===== config.mk =====
export PLATFORM = ihp-sg13g2
export DESIGN_NAME = llc_mem_arbiter
export DESIGN_NICKNAME = d
export VERILOG_FILES = /design/src/rtl/llc_mem_arbiter.sv
export SDC_FILE = /design/constraint.sdc
export NUM_CORES = 1
export LEC_CHECK = 0
export BUFFER_PORTS_ARGS = -buffer_cell sg13g2_buf_2
export CAP_MARGIN = 20
export CORE_AREA = 18 18 537 540
export CTS_CLUSTER_DIAMETER = 200
export DETAILED_ROUTE_END_ITERATION = 8
export DIE_AREA = 0 0 555 558
export PLACE_DENSITY = 0.3
export SYNTH_ARGS = -nofsm -noshare
export SYNTH_HDL_FRONTEND = slang
export SYNTH_SLANG_ARGS = --single-unit

===== constraint.sdc =====
create_clock -name clk -period 0.9 [get_ports clk]
set_input_delay 0.225 -clock clk [delete_from_list [all_inputs] [get_ports clk]]
set_output_delay 0.225 -clock clk [all_outputs]
set_load 0.02 [all_outputs]

===== src/rtl/llc_mem_arbiter.sv =====
// llc_mem_arbiter: two-requester (I-side / D-side) cacheline arbiter in front
// of a single cacheline adaptor port. One transaction in flight at a time;
// the winner's command is latched on grant and replayed to memory until
// mmem_resp, followed by a one-cycle RECOVER gap.
// Optional feature macro: ARB_ROUND_ROBIN_EN (alternate on simultaneous
// requests). Without it, the D side has fixed priority.
module llc_mem_arbiter #(
  parameter int LINE_W = 256,
  parameter int ADDR_W = 32
) (
  input  logic              clk,
  input  logic              rst,
  input  logic              imem_read,
  input  logic              imem_write,
  input  logic [ADDR_W-1:0] imem_address,
  input  logic [LINE_W-1:0] imem_wdata,
  output logic [LINE_W-1:0] imem_rdata,
  output logic              imem_resp,
  input  logic              dmem_read,
  input  logic              dmem_write,
  input  logic [ADDR_W-1:0] dmem_address,
  input  logic [LINE_W-1:0] dmem_wdata,
  output logic [LINE_W-1:0] dmem_rdata,
  output logic              dmem_resp,
  output logic              mmem_read,
  output logic              mmem_write,
  output logic [ADDR_W-1:0] mmem_address,
  output logic [LINE_W-1:0] mmem_wdata,
  input  logic [LINE_W-1:0] mmem_rdata,
  input  logic              mmem_resp
);

  typedef enum logic [1:0] {
    IDLE    = 2'd0,
    GRANT_I = 2'd1,
    GRANT_D = 2'd2,
    RECOVER = 2'd3
  } state_t;

  state_t state;
  state_t state_next;

  logic              req_i;
  logic              req_d;
  logic              pick_d;
  logic              grant_now;
  logic              cmd_read;
  logic              cmd_write;
  logic [ADDR_W-1:0] addr_q;
  logic [LINE_W-1:0] wdata_q;
  logic [15:0]       icount;
  logic [15:0]       dcount;

  assign req_i     = imem_read | imem_write;
  assign req_d     = dmem_read | dmem_write;
  assign grant_now = (state == IDLE) && (req_i || req_d);

`ifdef ARB_ROUND_ROBIN_EN
  // last_grant: 0 = I side was granted last, 1 = D side
  logic last_grant;

  // On a tie the side that did not win last time takes the grant
  assign pick_d = req_d & (~req_i | ~last_grant);

  // Remember which side won each grant
  always_ff @(posedge clk) begin
    if (rst)
      last_grant <= 1'b0;
    else if (grant_now)
      last_grant <= pick_d;
  end
`else
  // D side always wins a tie
  assign pick_d = req_d;
`endif

  // State register
  always_ff @(posedge clk) begin
    if (rst)
      state <= IDLE;
    else
      state <= state_next;
  end

  // Next-state decode: arbitrate in IDLE, wait for resp, one recovery cycle
  always_comb begin
    state_next = state;
    case (state)
      IDLE: begin
        if (req_i || req_d)
          state_next = pick_d ? GRANT_D : GRANT_I;
      end
      GRANT_I, GRANT_D: begin
        if (mmem_resp)
          state_next = RECOVER;
      end
      RECOVER: state_next = IDLE;
      default: state_next = IDLE;
    endcase
  end

  // Latch the winner's command on grant; drop the command when memory answers
  always_ff @(posedge clk) begin
    if (rst) begin
      cmd_read  <= 1'b0;
      cmd_write <= 1'b0;
      addr_q    <= '0;
      wdata_q   <= '0;
    end else if (grant_now) begin
      addr_q  <= pick_d ? dmem_address : imem_address;
      wdata_q <= pick_d ? dmem_wdata : imem_wdata;
      // a simultaneous read+write is treated purely as a write
      cmd_write <= pick_d ? dmem_write : imem_write;
      cmd_read  <= pick_d ? (dmem_read & ~dmem_write) : (imem_read & ~imem_write);
    end else if ((state == GRANT_I || state == GRANT_D) && mmem_resp) begin
      cmd_read  <= 1'b0;
      cmd_write <= 1'b0;
    end
  end

  assign mmem_read    = cmd_read;
  assign mmem_write   = cmd_write;
  assign mmem_address = addr_q;
  assign mmem_wdata   = wdata_q;

  // Completion is passed straight through to the granted side; a reset in the
  // same cycle suppresses it so an abandoned transaction never completes
  assign imem_resp  = (state == GRANT_I) && mmem_resp && !rst;
  assign dmem_resp  = (state == GRANT_D) && mmem_resp && !rst;
  assign imem_rdata = mmem_rdata;
  assign dmem_rdata = mmem_rdata;

  // Saturating per-side completion counters
  always_ff @(posedge clk) begin
    if (rst) begin
      icount <= 16'd0;
      dcount <= 16'd0;
    end else begin
      if (imem_resp && icount != 16'hFFFF)
        icount <= icount + 16'd1;
      if (dmem_resp && dcount != 16'hFFFF)
        dcount <= dcount + 16'd1;
    end
  end

endmodule


===== ihp-sg13g2_excerpts/config.mk =====
# From ihp-sg13g2/config.mk (excerpt)
# A value set with ?= is a default, which the design's own settings replace.
export DONT_USE_CELLS += \
sg13g2_lgcp_1 \
sg13g2_sighold \
sg13g2_slgcp_1 \
sg13g2_dfrbp_2
export CORE_MARGIN ?= 17.5
export PLACE_DENSITY ?= 0.65
export MIN_ROUTING_LAYER    ?= Metal2
export MAX_ROUTING_LAYER    ?= Metal5

===== ihp-sg13g2_excerpts/tech.lef =====
# From ihp-sg13g2/lef/sg13g2_tech.lef (excerpt)
LAYER Metal2
  TYPE ROUTING ;
  DIRECTION VERTICAL ;
  PITCH 0.48 ;
  WIDTH 0.20 ;
END Metal2
LAYER Metal3
  TYPE ROUTING ;
  DIRECTION HORIZONTAL ;
  PITCH 0.42 ;
  WIDTH 0.20 ;
END Metal3
LAYER Metal4
  TYPE ROUTING ;
  DIRECTION VERTICAL ;
  PITCH 0.48 ;
  WIDTH 0.20 ;
END Metal4
LAYER Metal5
  TYPE ROUTING ;
  DIRECTION HORIZONTAL ;
  PITCH 0.42 ;
  WIDTH 0.20 ;
END Metal5
# From ihp-sg13g2/lef/sg13g2_stdcell.lef (excerpt)
SITE CoreSite
  CLASS CORE ;
  SIZE 0.48 BY 3.78 ;
END CoreSite

===== ihp-sg13g2_excerpts/setRC.tcl =====
# From ihp-sg13g2/setRC.tcl (excerpt)
# kohm/um and pF/um, for estimates until the routed wires are extracted.
set_layer_rc -layer Metal2 -resistance 2.53519E-03 -capacitance 1.69121E-04
set_layer_rc -layer Metal3 -resistance 1.54329E-03 -capacitance 1.82832E-04
set_layer_rc -layer Metal4 -resistance 6.31424E-04 -capacitance 1.66454E-04
set_layer_rc -layer Metal5 -resistance 6.84051E-04 -capacitance 8.57431E-05
set_wire_rc -signal -resistance 2.07259E-03 -capacitance 1.73072E-04
set_wire_rc -clock -resistance 2.48603E-03 -capacitance 1.44812E-04

===== ihp-sg13g2_excerpts/cells.lib =====
/* An excerpt, not the whole library; the values are those that the flow read. Cells: for some kinds
   of gate, the type with the most instances after synthesis of the first run. Some cells of the
   worst setup path after layout of the first run are included. Delay tables are given for some arcs
   of that path. Everything else is left out. */
/* ihp-sg13g2/lib/sg13g2_stdcell_typ_1p20V_25C.lib */
library (sg13g2_stdcell_typ_1p20V_25C) {
  delay_model : table_lookup;
  capacitive_load_unit (1,pf);
  leakage_power_unit : "1pW";
  time_unit : "1ns";
  voltage_unit : "1V";
  nom_temperature : 25;
  nom_voltage : 1.2;
  operating_conditions (sg13g2_stdcell_typ_1p20V_25C) {
    process : 1;
    temperature : 25;
    voltage : 1.2;
  }
  lu_table_template (TIMING_DELAY_7x7ds1) {
    variable_1 : input_net_transition;
    variable_2 : total_output_net_capacitance;
  }
  cell (sg13g2_buf_1) {
    area : 7.2576;
    cell_leakage_power : 110.317;
    pin (X) {
      direction : "output";
      function : "A";
    }
    pin (A) {
      direction : "input";
      capacitance : 0.00226339;
    }
  }
  cell (sg13g2_buf_8) {
    area : 23.5872;
    pin (X) {
      direction : "output";
      function : "A";
      timing () {
        related_pin : "A";
        timing_sense : positive_unate;
        timing_type : combinational;
        cell_fall (TIMING_DELAY_7x7ds1) {
          index_1 ("0.0186, 0.0966, 0.174, 0.3294, 0.6408, 1.263, 2.5074");
          index_2 ("0.001, 0.1872, 0.312, 0.5184, 0.864, 1.44, 2.4");
          values ( \
            "0.0630408, 0.128584, 0.164302, 0.222447, 0.319423, 0.480942, 0.749679", \
            "0.100198, 0.166951, 0.202729, 0.260967, 0.357986, 0.519298, 0.787991", \
            "0.124937, 0.193854, 0.229647, 0.287936, 0.384826, 0.546217, 0.814808", \
            "0.160674, 0.234479, 0.270332, 0.328381, 0.425315, 0.58644, 0.855168", \
            "0.209615, 0.292884, 0.329405, 0.386781, 0.483137, 0.643491, 0.912004", \
            "0.270826, 0.368124, 0.405768, 0.465241, 0.5607, 0.720198, 0.98756", \
            "0.347584, 0.465706, 0.509064, 0.569767, 0.666411, 0.82741, 1.09411" \
          );
        }
      }
    }
    pin (A) {
      direction : "input";
      capacitance : 0.00856578;
    }
  }
  cell (sg13g2_dfrbpq_1) {
    area : 48.9888;
    cell_leakage_power : 510.516;
    pin (Q) {
      direction : "output";
      function : "IQ";
    }
    pin (CLK) {
      direction : "input";
      capacitance : 0.00276968;
    }
    pin (D) {
      direction : "input";
      capacitance : 0.00141962;
    }
    pin (RESET_B) {
      direction : "input";
      capacitance : 0.00508666;
    }
    ff (IQ,IQN) {
      clear : "RESET_B'";
      clocked_on : "CLK";
      next_state : "D";
    }
  }
  cell (sg13g2_dfrbpq_2) {
    area : 50.8032;
    pin (Q) {
      direction : "output";
      function : "IQ";
      timing () {
        related_pin : "CLK";
        timing_sense : non_unate;
        timing_type : rising_edge;
        cell_fall (TIMING_DELAY_7x7ds1) {
          index_1 ("0.0186, 0.0966, 0.174, 0.3294, 0.6408, 1.263, 2.5074");
          index_2 ("0.001, 0.0468, 0.078, 0.1296, 0.216, 0.36, 0.6");
          values ( \
            "0.166796, 0.229169, 0.264228, 0.321604, 0.417295, 0.576601, 0.841756", \
            "0.204373, 0.266674, 0.301771, 0.359087, 0.454836, 0.614001, 0.879566", \
            "0.229688, 0.291984, 0.327085, 0.384473, 0.480137, 0.639458, 0.904642", \
            "0.266348, 0.328652, 0.363775, 0.42114, 0.516847, 0.676008, 0.941281", \
            "0.317347, 0.379652, 0.414753, 0.472102, 0.567793, 0.727, 0.992259", \
            "0.386113, 0.448498, 0.483598, 0.540978, 0.636648, 0.795895, 1.06114", \
            "0.47277, 0.535037, 0.570129, 0.627507, 0.723248, 0.882508, 1.14765" \
          );
        }
      }
    }
    pin (CLK) {
      direction : "input";
      capacitance : 0.00277906;
    }
    pin (D) {
      direction : "input";
      capacitance : 0.00142328;
    }
    pin (RESET_B) {
      direction : "input";
      capacitance : 0.00513072;
    }
    ff (IQ,IQN) {
      clear : "RESET_B'";
      clocked_on : "CLK";
      next_state : "D";
    }
  }
  cell (sg13g2_mux2_1) {
    area : 18.144;
    cell_leakage_power : 246.339;
    pin (X) {
      direction : "output";
      function : "(!S*A0)+(S*A1)";
    }
    pin (A0) {
      direction : "input";
      capacitance : 0.00278055;
    }
    pin (A1) {
      direction : "input";
      capacitance : 0.00288461;
    }
    pin (S) {
      direction : "input";
      capacitance : 0.00505031;
    }
  }
  cell (sg13g2_nor2_1) {
    area : 7.2576;
    cell_leakage_power : 82.9235;
    pin (Y) {
      direction : "output";
      function : "!(A+B)";
    }
    pin (A) {
      direction : "input";
      capacitance : 0.00304068;
    }
    pin (B) {
      direction : "input";
      capacitance : 0.00291906;
    }
  }
  cell (sg13g2_nor2_2) {
    area : 10.8864;
    pin (Y) {
      direction : "output";
      function : "!(A+B)";
      timing () {
        related_pin : "A";
        timing_sense : negative_unate;
        timing_type : combinational;
        cell_rise (TIMING_DELAY_7x7ds1) {
          index_1 ("0.0186, 0.0966, 0.174, 0.3294, 0.6408, 1.263, 2.5074");
          index_2 ("0.001, 0.0234, 0.039, 0.0648, 0.108, 0.18, 0.3");
          values ( \
            "0.0393946, 0.106203, 0.15156, 0.226241, 0.351065, 0.55913, 0.905332", \
            "0.0627281, 0.136898, 0.183051, 0.258155, 0.383367, 0.591488, 0.938075", \
            "0.0745904, 0.16073, 0.209575, 0.286174, 0.411712, 0.620061, 0.966714", \
            "0.0886413, 0.198483, 0.254663, 0.338018, 0.468399, 0.678387, 1.02547", \
            "0.103554, 0.253653, 0.325128, 0.424193, 0.570256, 0.792368, 1.14477", \
            "0.12346, 0.326083, 0.422011, 0.551189, 0.728166, 0.984079, 1.36435", \
            "0.151259, 0.4223, 0.551574, 0.725507, 0.961217, 1.27751, 1.72753" \
          );
        }
      }
    }
    pin (A) {
      direction : "input";
      capacitance : 0.00580332;
    }
    pin (B) {
      direction : "input";
      capacitance : 0.00560432;
    }
  }
  cell (sg13g2_o21ai_1) {
    area : 9.072;
    cell_leakage_power : 126.64;
    pin (Y) {
      direction : "output";
      function : "!((A1+A2)*B1)";
    }
    pin (A1) {
      direction : "input";
      capacitance : 0.00337155;
    }
    pin (A2) {
      direction : "input";
      capacitance : 0.0033406;
    }
    pin (B1) {
      direction : "input";
      capacitance : 0.00320963;
    }
  }
}

; Use of the excerpt's cells after synthesis of the first run
[synth_cell_usage]
columns = cell_type, count, total_area_um2
row1 = buf_1, 541, 3926.4
row2 = nor2_1, 378, 2743.4
row3 = dfrbpq_1, 292, 14304.7
row4 = mux2_1, 288, 5225.5
row5 = nor2_2, 201, 2188.2
row6 = buf_8, 35, 825.6
row7 = o21ai_1, 3, 27.2
row8 = types not in the excerpt (16), 375, 5898.6
row9 = all cells, 2113, 35139.4

; Worst setup path after layout of the first run, arc by arc
; Extracted parasitics: loads include the wires, and delays are computed at the effective capacitance, not at the whole load.
[layout_launch]
path_kind = flip-flop to flip-flop
launch_clk_at_ns = 0.2975
[layout_arcs]
columns = cell_type, arc, edges, input_wire_delay_ns, in_slew_ns, fanout, load_pF, arc_delay_ns
row1 = dfrbpq_2, CLK to Q, rise to fall, 0.0000, 0.0271, 2, 0.0152, 0.1901
row2 = buf_8, A to X, fall to fall, 0.0002, 0.0362, 2, 0.0146, 0.0762
row3 = buf_2, A to X, fall to fall, 0.0001, 0.0216, 1, 0.0046, 0.0672
row4 = or3_1, B to X, fall to fall, 0.0000, 0.0208, 2, 0.0144, 0.1735
row5 = buf_2, A to X, fall to fall, 0.0001, 0.0683, 1, 0.0183, 0.1075
row6 = buf_16, A to X, fall to fall, 0.0002, 0.0409, 4, 0.0830, 0.0869
row7 = buf_8, A to X, fall to fall, 0.0047, 0.0321, 1, 0.0200, 0.0761
row8 = buf_16, A to X, fall to fall, 0.0004, 0.0232, 6, 0.1107, 0.0836
row9 = buf_16, A to X, fall to fall, 0.0025, 0.0359, 6, 0.0388, 0.0781
row10 = nor2_2, A to Y, fall to rise, 0.0000, 0.0235, 1, 0.0201, 0.0980
row11 = nor3_2, B to Y, rise to fall, 0.0005, 0.1051, 1, 0.0022, 0.0567
[layout_path_end]
arrival_ns = 1.4002
required_time_ns = 1.0815
path_slack_ns = -0.3186

==> results of run 1 <==
[cell usage in the layout (no fill, tap or decap), types with 2 or more instances in the layout]
master and count:
mux2_1 287, nand2b_1 2, nor2_2 421, nor2b_2 2, dfrbpq_1 3, nor2_1 158
nor3_2 246, buf_2 633, buf_1 192, inv_1 2, nor3_1 46, tiehi 292
o21ai_1 3, dfrbpq_2 289, nor2b_1 3, buf_4 21, buf_8 382, buf_16 170
[worst min-delay path: stages]
cell    delay [ps]
buf_2           60
mux2_1         120
nor2_2          50
nor3_2          30
[kinds of logic (layout without fill, tap and decap cells)]
family	Yosys count	in the layout	share of synthesized area
AOI/OAI and AO/OA	6	6	0.00175
muxes	288	288	0.149
and+or+nand+nor	882	882	0.263
other	1	292	0.000207
buffers and inverters	644	1402	0.180
DFF	292	292	0.407
[report_power, final]
group | total [mW] | switching, mW | internal [mW]
Sequential | 21.0 | 0.959 | 20.1
Clock | 12.6 | 4.63 | 7.94
Combinational | 16.2 | 6.66 | 9.57
[flip-flops by register name, summed over array words and instances, names as in the netlist]
signal and cells:
mmem_address 32, mmem_write 1, mmem_read 1, mmem_wdata 256, state 2
[metal layers]
metal / track usage / vias to the layer above / routed length [um]
Metal5: 0.00623 / - / 4530
Metal1: - / 8460 / -
Metal3: 0.153 / 183 / 104000
Metal2: 0.110 / 7717 / 63400
Metal4: 0.00120 / 120 / 800
[area by class of cell]
class | count | area (sq um)
Fill cell | 18900 | 212000
Clock inverter | 3 | 18.1
Sequential cell | 292 | 14800
Clock buffer | 49 | 2220
Inverter | 1 | 10.9
Tie cell | 292 | 2120
Timing Repair Buffer | 1349 | 21900
Multi-Input combinational cell | 1176 | 15600
[worst max-delay path by stage]
stage	start	to	slack, ps	depth (start not counted)
after global routing	state[0]	dmem_resp	-510	5
final	state[0]	mmem_wdata[47]	-320	10
after global placement	dmem_write	mmem_wdata[7]	-600	8
after detailed placement	dmem_write	mmem_wdata[11]	-680	9
after CTS	state[0]	dmem_resp	-500	5
after floorplan	dmem_read	mmem_wdata[100]	-70	7
[timing repair]
item,CTS,global route
setup buffers,172,41
gates resized for setup,1092,289
pin swaps,130,152
setup endpoints to repair,583,584
==> results.cfg, run 1 <==
[run_status]
run_status = finished, violations left
failed_checks = negative setup slack

[worst_setup_path]
reg2reg_to = mmem_wdata[47]
crit_buf_inv = 7
worst-endpoint-arrival_ps = 1400
cp_slowest_stage_delay_ps = 190
crit_type = reg2reg
crit_path_end_kind = flip-flop
cp-start-kind = flip-flop
cp_max_fo = 6
rrSetupSlack_ps = -320
reg2reg_depth = 10
required_ps = 1080
path_delay_family = buffers and inverters
r2r-start = state[0]
crit_slowest_cell = dfrbpq_2
crit_top_cell = buf_16
worstPathCellList = buf_8 > buf_2 > or3_1 > buf_2 > buf_16 > buf_8 > buf_16 > buf_16 > nor2_2 > nor3_2

[clock_tree]
clock_latency_ps = 300
cts_tree = done
clock-sinks = 292
ctsHoldBuffers = 0
cts_buffer_depth = 3
cts_root_buffer = buf_16
htree_levels = 3
path_clk_slew_ps = 30
numCtsBuffers = 46

[placed_design]
routabilityCongestion = 0.634
place_area_sq_mm = 0.0433
pre_cts_ws_ps = -677
dp_hpwl_um = 152000
io_buffers = 874
dp_cells = 2918

[timing]
finalSetupViolCount = 294
setup_tns_ps = -73050
fin_hold_ws_ps = 221
fanout_violations = 0
period_needed_ps = 1220
fmax_mhz = 821
tightest_slew_ps = 177
hold_viol = 0
drv_slew = 0
setup_slack_ps = -319
period_share = 1.35
slew-limit-headroom = 0.929
grt_setup_unrepaired = yes
finalClockSkew_ps = 9.26

[grt]
grt-ovfl-total = 0
antenna_found_initial = 2
grtUsageTotal = 0.0693
grt_max_degree = 9
first_global_vias = 19500
grt_pass1_wl_um = 218000

[synthesis]
ys_seq_area_frac = 0.407
ys_types = 23
synth_seq_cells = 292
synth_commonest_cells = buf_1 (541), nor2_1 (378), dfrbpq_1 (292), mux2_1 (288), nor3_2 (210)
synth_area_leaders = dfrbpq_1 (41%), mux2_1 (15%), buf_1 (11%)
syn_inst = 2113
synth.most_common_cell = buf_1
synth_area_sq_mm = 0.0351
yosysTopAreaCell = dfrbpq_1
avgSynthCellArea_sq_um = 16.6
dominantRegCellSynth = dfrbpq_1
ys_warn_count = 1
yosysTopAreaCellShare = 0.407

[finish]
final_core_util = 0.211
area_growth_pct = 61.4
final_nets = 3997
finalInstanceArea_sq_mm = 0.0567
n_antenna_cell = 0
drive_gt1_frac = 0.686
instances_no_fill = 3162

[floorplanning]
fp-row-count = 137
fp.dieW_um = 555
ioPinCount = 1643
die_area_sq_mm = 0.310
start_util = 0.131
core_area_sq_mm = 0.268
num_tap_cells = 0
dieHeight_um = 558

[route]
drt_iter0_markers = 443
first_pass_iters = 4
routedWlPerCell_um = 54.6
ant_nets = 0
totalWireLength_um = 173000
drc = 0
viasPerCell = 5.21
vias = 16500

[power_and_ir_drop]
total_power_mw = 49.9
power.leakage_nw = 13800
vdd_drop_max_mv = 20.9
power_density_mw_per_mm2 = 879

[hold_path]
hold_class = in2reg
hold_end = mmem_wdata[107]
min_path_cells = 4
holdCritStartpoint = dmem_wdata[107]

[job]
drv_cap = 0
Note: power is estimated with default switching activity, not from simulation.
==> inputs of run 2 (changes only) <==
Settings changed: CELL_PAD_IN_SITES_DETAIL_PLACEMENT set to 0, CELL_PAD_IN_SITES_GLOBAL_PLACEMENT set to 1, CORE_AREA 18 18 537 540 to 18 18 540 543, DIE_AREA 0 0 555 558 to 0 0 558 561, MAX_ROUTING_LAYER set to Metal4, PLACE_DENSITY 0.3 to 0.39.
==> results.cfg, run 2 (synthesized netlist as in run 1, its figures left out) <==
[grt]
grtUsageTotal = 0.0917
metal4_usage = 0.000620
first_global_vias = 19700
use_metal3 = 0.154
busiest_layer = Metal3
grt-ovfl-total = 0
antenna_found_initial = 2
grt_max_degree = 9
use_metal2 = 0.106
grt_pass1_wl_um = 214000

[clock_tree]
cts_root_buffer = buf_16
htree_levels = 3
cts_buffer_depth = 3
cts_tree = done
clock-sinks = 292
path_clk_slew_ps = 30
ctsHoldBuffers = 0
numCtsBuffers = 47
clock_latency_ps = 300

[timing]
grt_setup_unrepaired = yes
setup_tns_ps = -65030
hold_viol = 0
fmax_mhz = 826
drv_slew = 0
finalSetupViolCount = 293
finalClockSkew_ps = 9.57
period_needed_ps = 1210
fin_hold_ws_ps = 224
setup_slack_ps = -310
fanout_violations = 0
tightest_slew_ps = 218
slew-limit-headroom = 0.913
period_share = 1.34

[placed_design]
routabilityCongestion = 0.792
io_buffers = 874
dp_hpwl_um = 145000
place_area_sq_mm = 0.0431
pre_cts_ws_ps = -628

[route]
viasPerCell = 5.16
drt_iter0_markers = 431
first_pass_iters = 4
routedWlPerCell_um = 52.8
ant_nets = 0
drc = 0
totalWireLength_um = 168000
vias = 16400

[finish]
finalInstanceArea_sq_mm = 0.0560
mostFrequentLayoutCells = buf_2 (626), buf_8 (387), nor2_2 (364), tiehi (292)
final_core_util = 0.206
final_nets = 4014
multiInputGateArea_sq_mm = 0.0154
fillCellCount = 19300
regArea_sq_mm = 0.0148
final_common_cell = buf_2
drive_gt1_frac = 0.665
area_growth_pct = 59.5
largest_reg_flops = 256

[worst_setup_path]
startpoint = state[1]
reg2reg_depth = 10
crit_path_end_kind = flip-flop
cp_slowest_stage_delay_ps = 230
cp_max_fo = 8
crit_type = reg2reg
crit_top_cell = buf_16
required_ps = 1090
rrSetupSlack_ps = -310
cp-start-kind = flip-flop
r2r-start = state[1]
worst-endpoint-arrival_ps = 1400
worstPathCellList = buf_2 > buf_2 > or3_2 > buf_8 > buf_16 > buf_16 > buf_16 > buf_8 > nor2_2 > nor3_2
crit_slowest_cell = or3_2

[power_and_ir_drop]
power.leakage_nw = 14000
power_density_mw_per_mm2 = 887
vdd_drop_max_mv = 24.9

[floorplanning]
fp-row-count = 138
num_tap_cells = 0
core_area_sq_mm = 0.272
die_area_sq_mm = 0.313
start_util = 0.129
dieHeight_um = 561
ioPinCount = 1643
fp.dieW_um = 558

[hold_path]
holdCritStartpoint = imem_wdata[30]
min_path_cells = 4
hold_class = in2reg

[run_status]
run_status = finished, violations left
failed_checks = negative setup slack

[job]
drv_cap = 0
==> run 2: changes by cell type in the layout (fill, tap and decap cells not counted), sizes merged <==
cell	before	now
buf	1398	1415
inv	4	3
antennanp	0	2
==> run 2: layout make-up <==
type                            count  area share
Inverter                            1    0.000130
Clock inverter                      2    0.000324
Sequential cell                   292       0.265
Antenna cell                        2    0.000194
Clock buffer                       50      0.0405
Timing Repair Buffer             1365       0.381
Tie cell                          292      0.0378
Multi-Input combinational cell   1176       0.276
==> run 2: final timing paths <==
check | end
max | mmem_wdata[179]
min reg2reg | mmem_wdata[102]
max reg2reg | mmem_wdata[179]
min | mmem_wdata[30]
==> run 2: stage by stage <==
| stage | cells | total power, mW |
|---|---|---|
| final | 3180 | 49.7 |
| after global routing | 3180 | 52.1 |
| after CTS | 3097 | 49.9 |
| after detailed placement | 2916 | 31.0 |
| after global placement | 2916 | 31.0 |
| after floorplan | 2404 | 27.2 |
==> run 2: repair_timing <==
| item | CTS | global route |
|---|---|---|
| setup endpoints to repair | 583 | 525 |
| pin swaps | 150 | 102 |
| hold endpoints to repair | 0 | 0 |
| resized for setup | 1191 | 131 |
| setup buffers | 132 | 95 |
==> run 2: critical path: cells and delay by family (launching register included) <==
kind / cells / cell delay, ps
and+or+nand+nor: 3 / 330
buffers and inverters: 7 / 570
DFF: 1 / 180
==> run 2: power breakdown <==
part / internal (mW) / total [mW] / switching (mW)
Combinational: 9.18 / 15.8 / 6.60
Sequential: 20.1 / 21.0 / 0.921
Clock: 8.10 / 12.9 / 4.79
Total: 37.4 / 49.7 / 12.3
==> run 2: routing by layer <==
| layer | up-vias | wire length [um] |
|---|---|---|
| Metal1 | 8502 | - |
| Metal2 | 7824 | 62700 |
| Metal3 | 98 | 105000 |
| Metal4 | 0 | 462 |
| Metal5 | - | 0 |
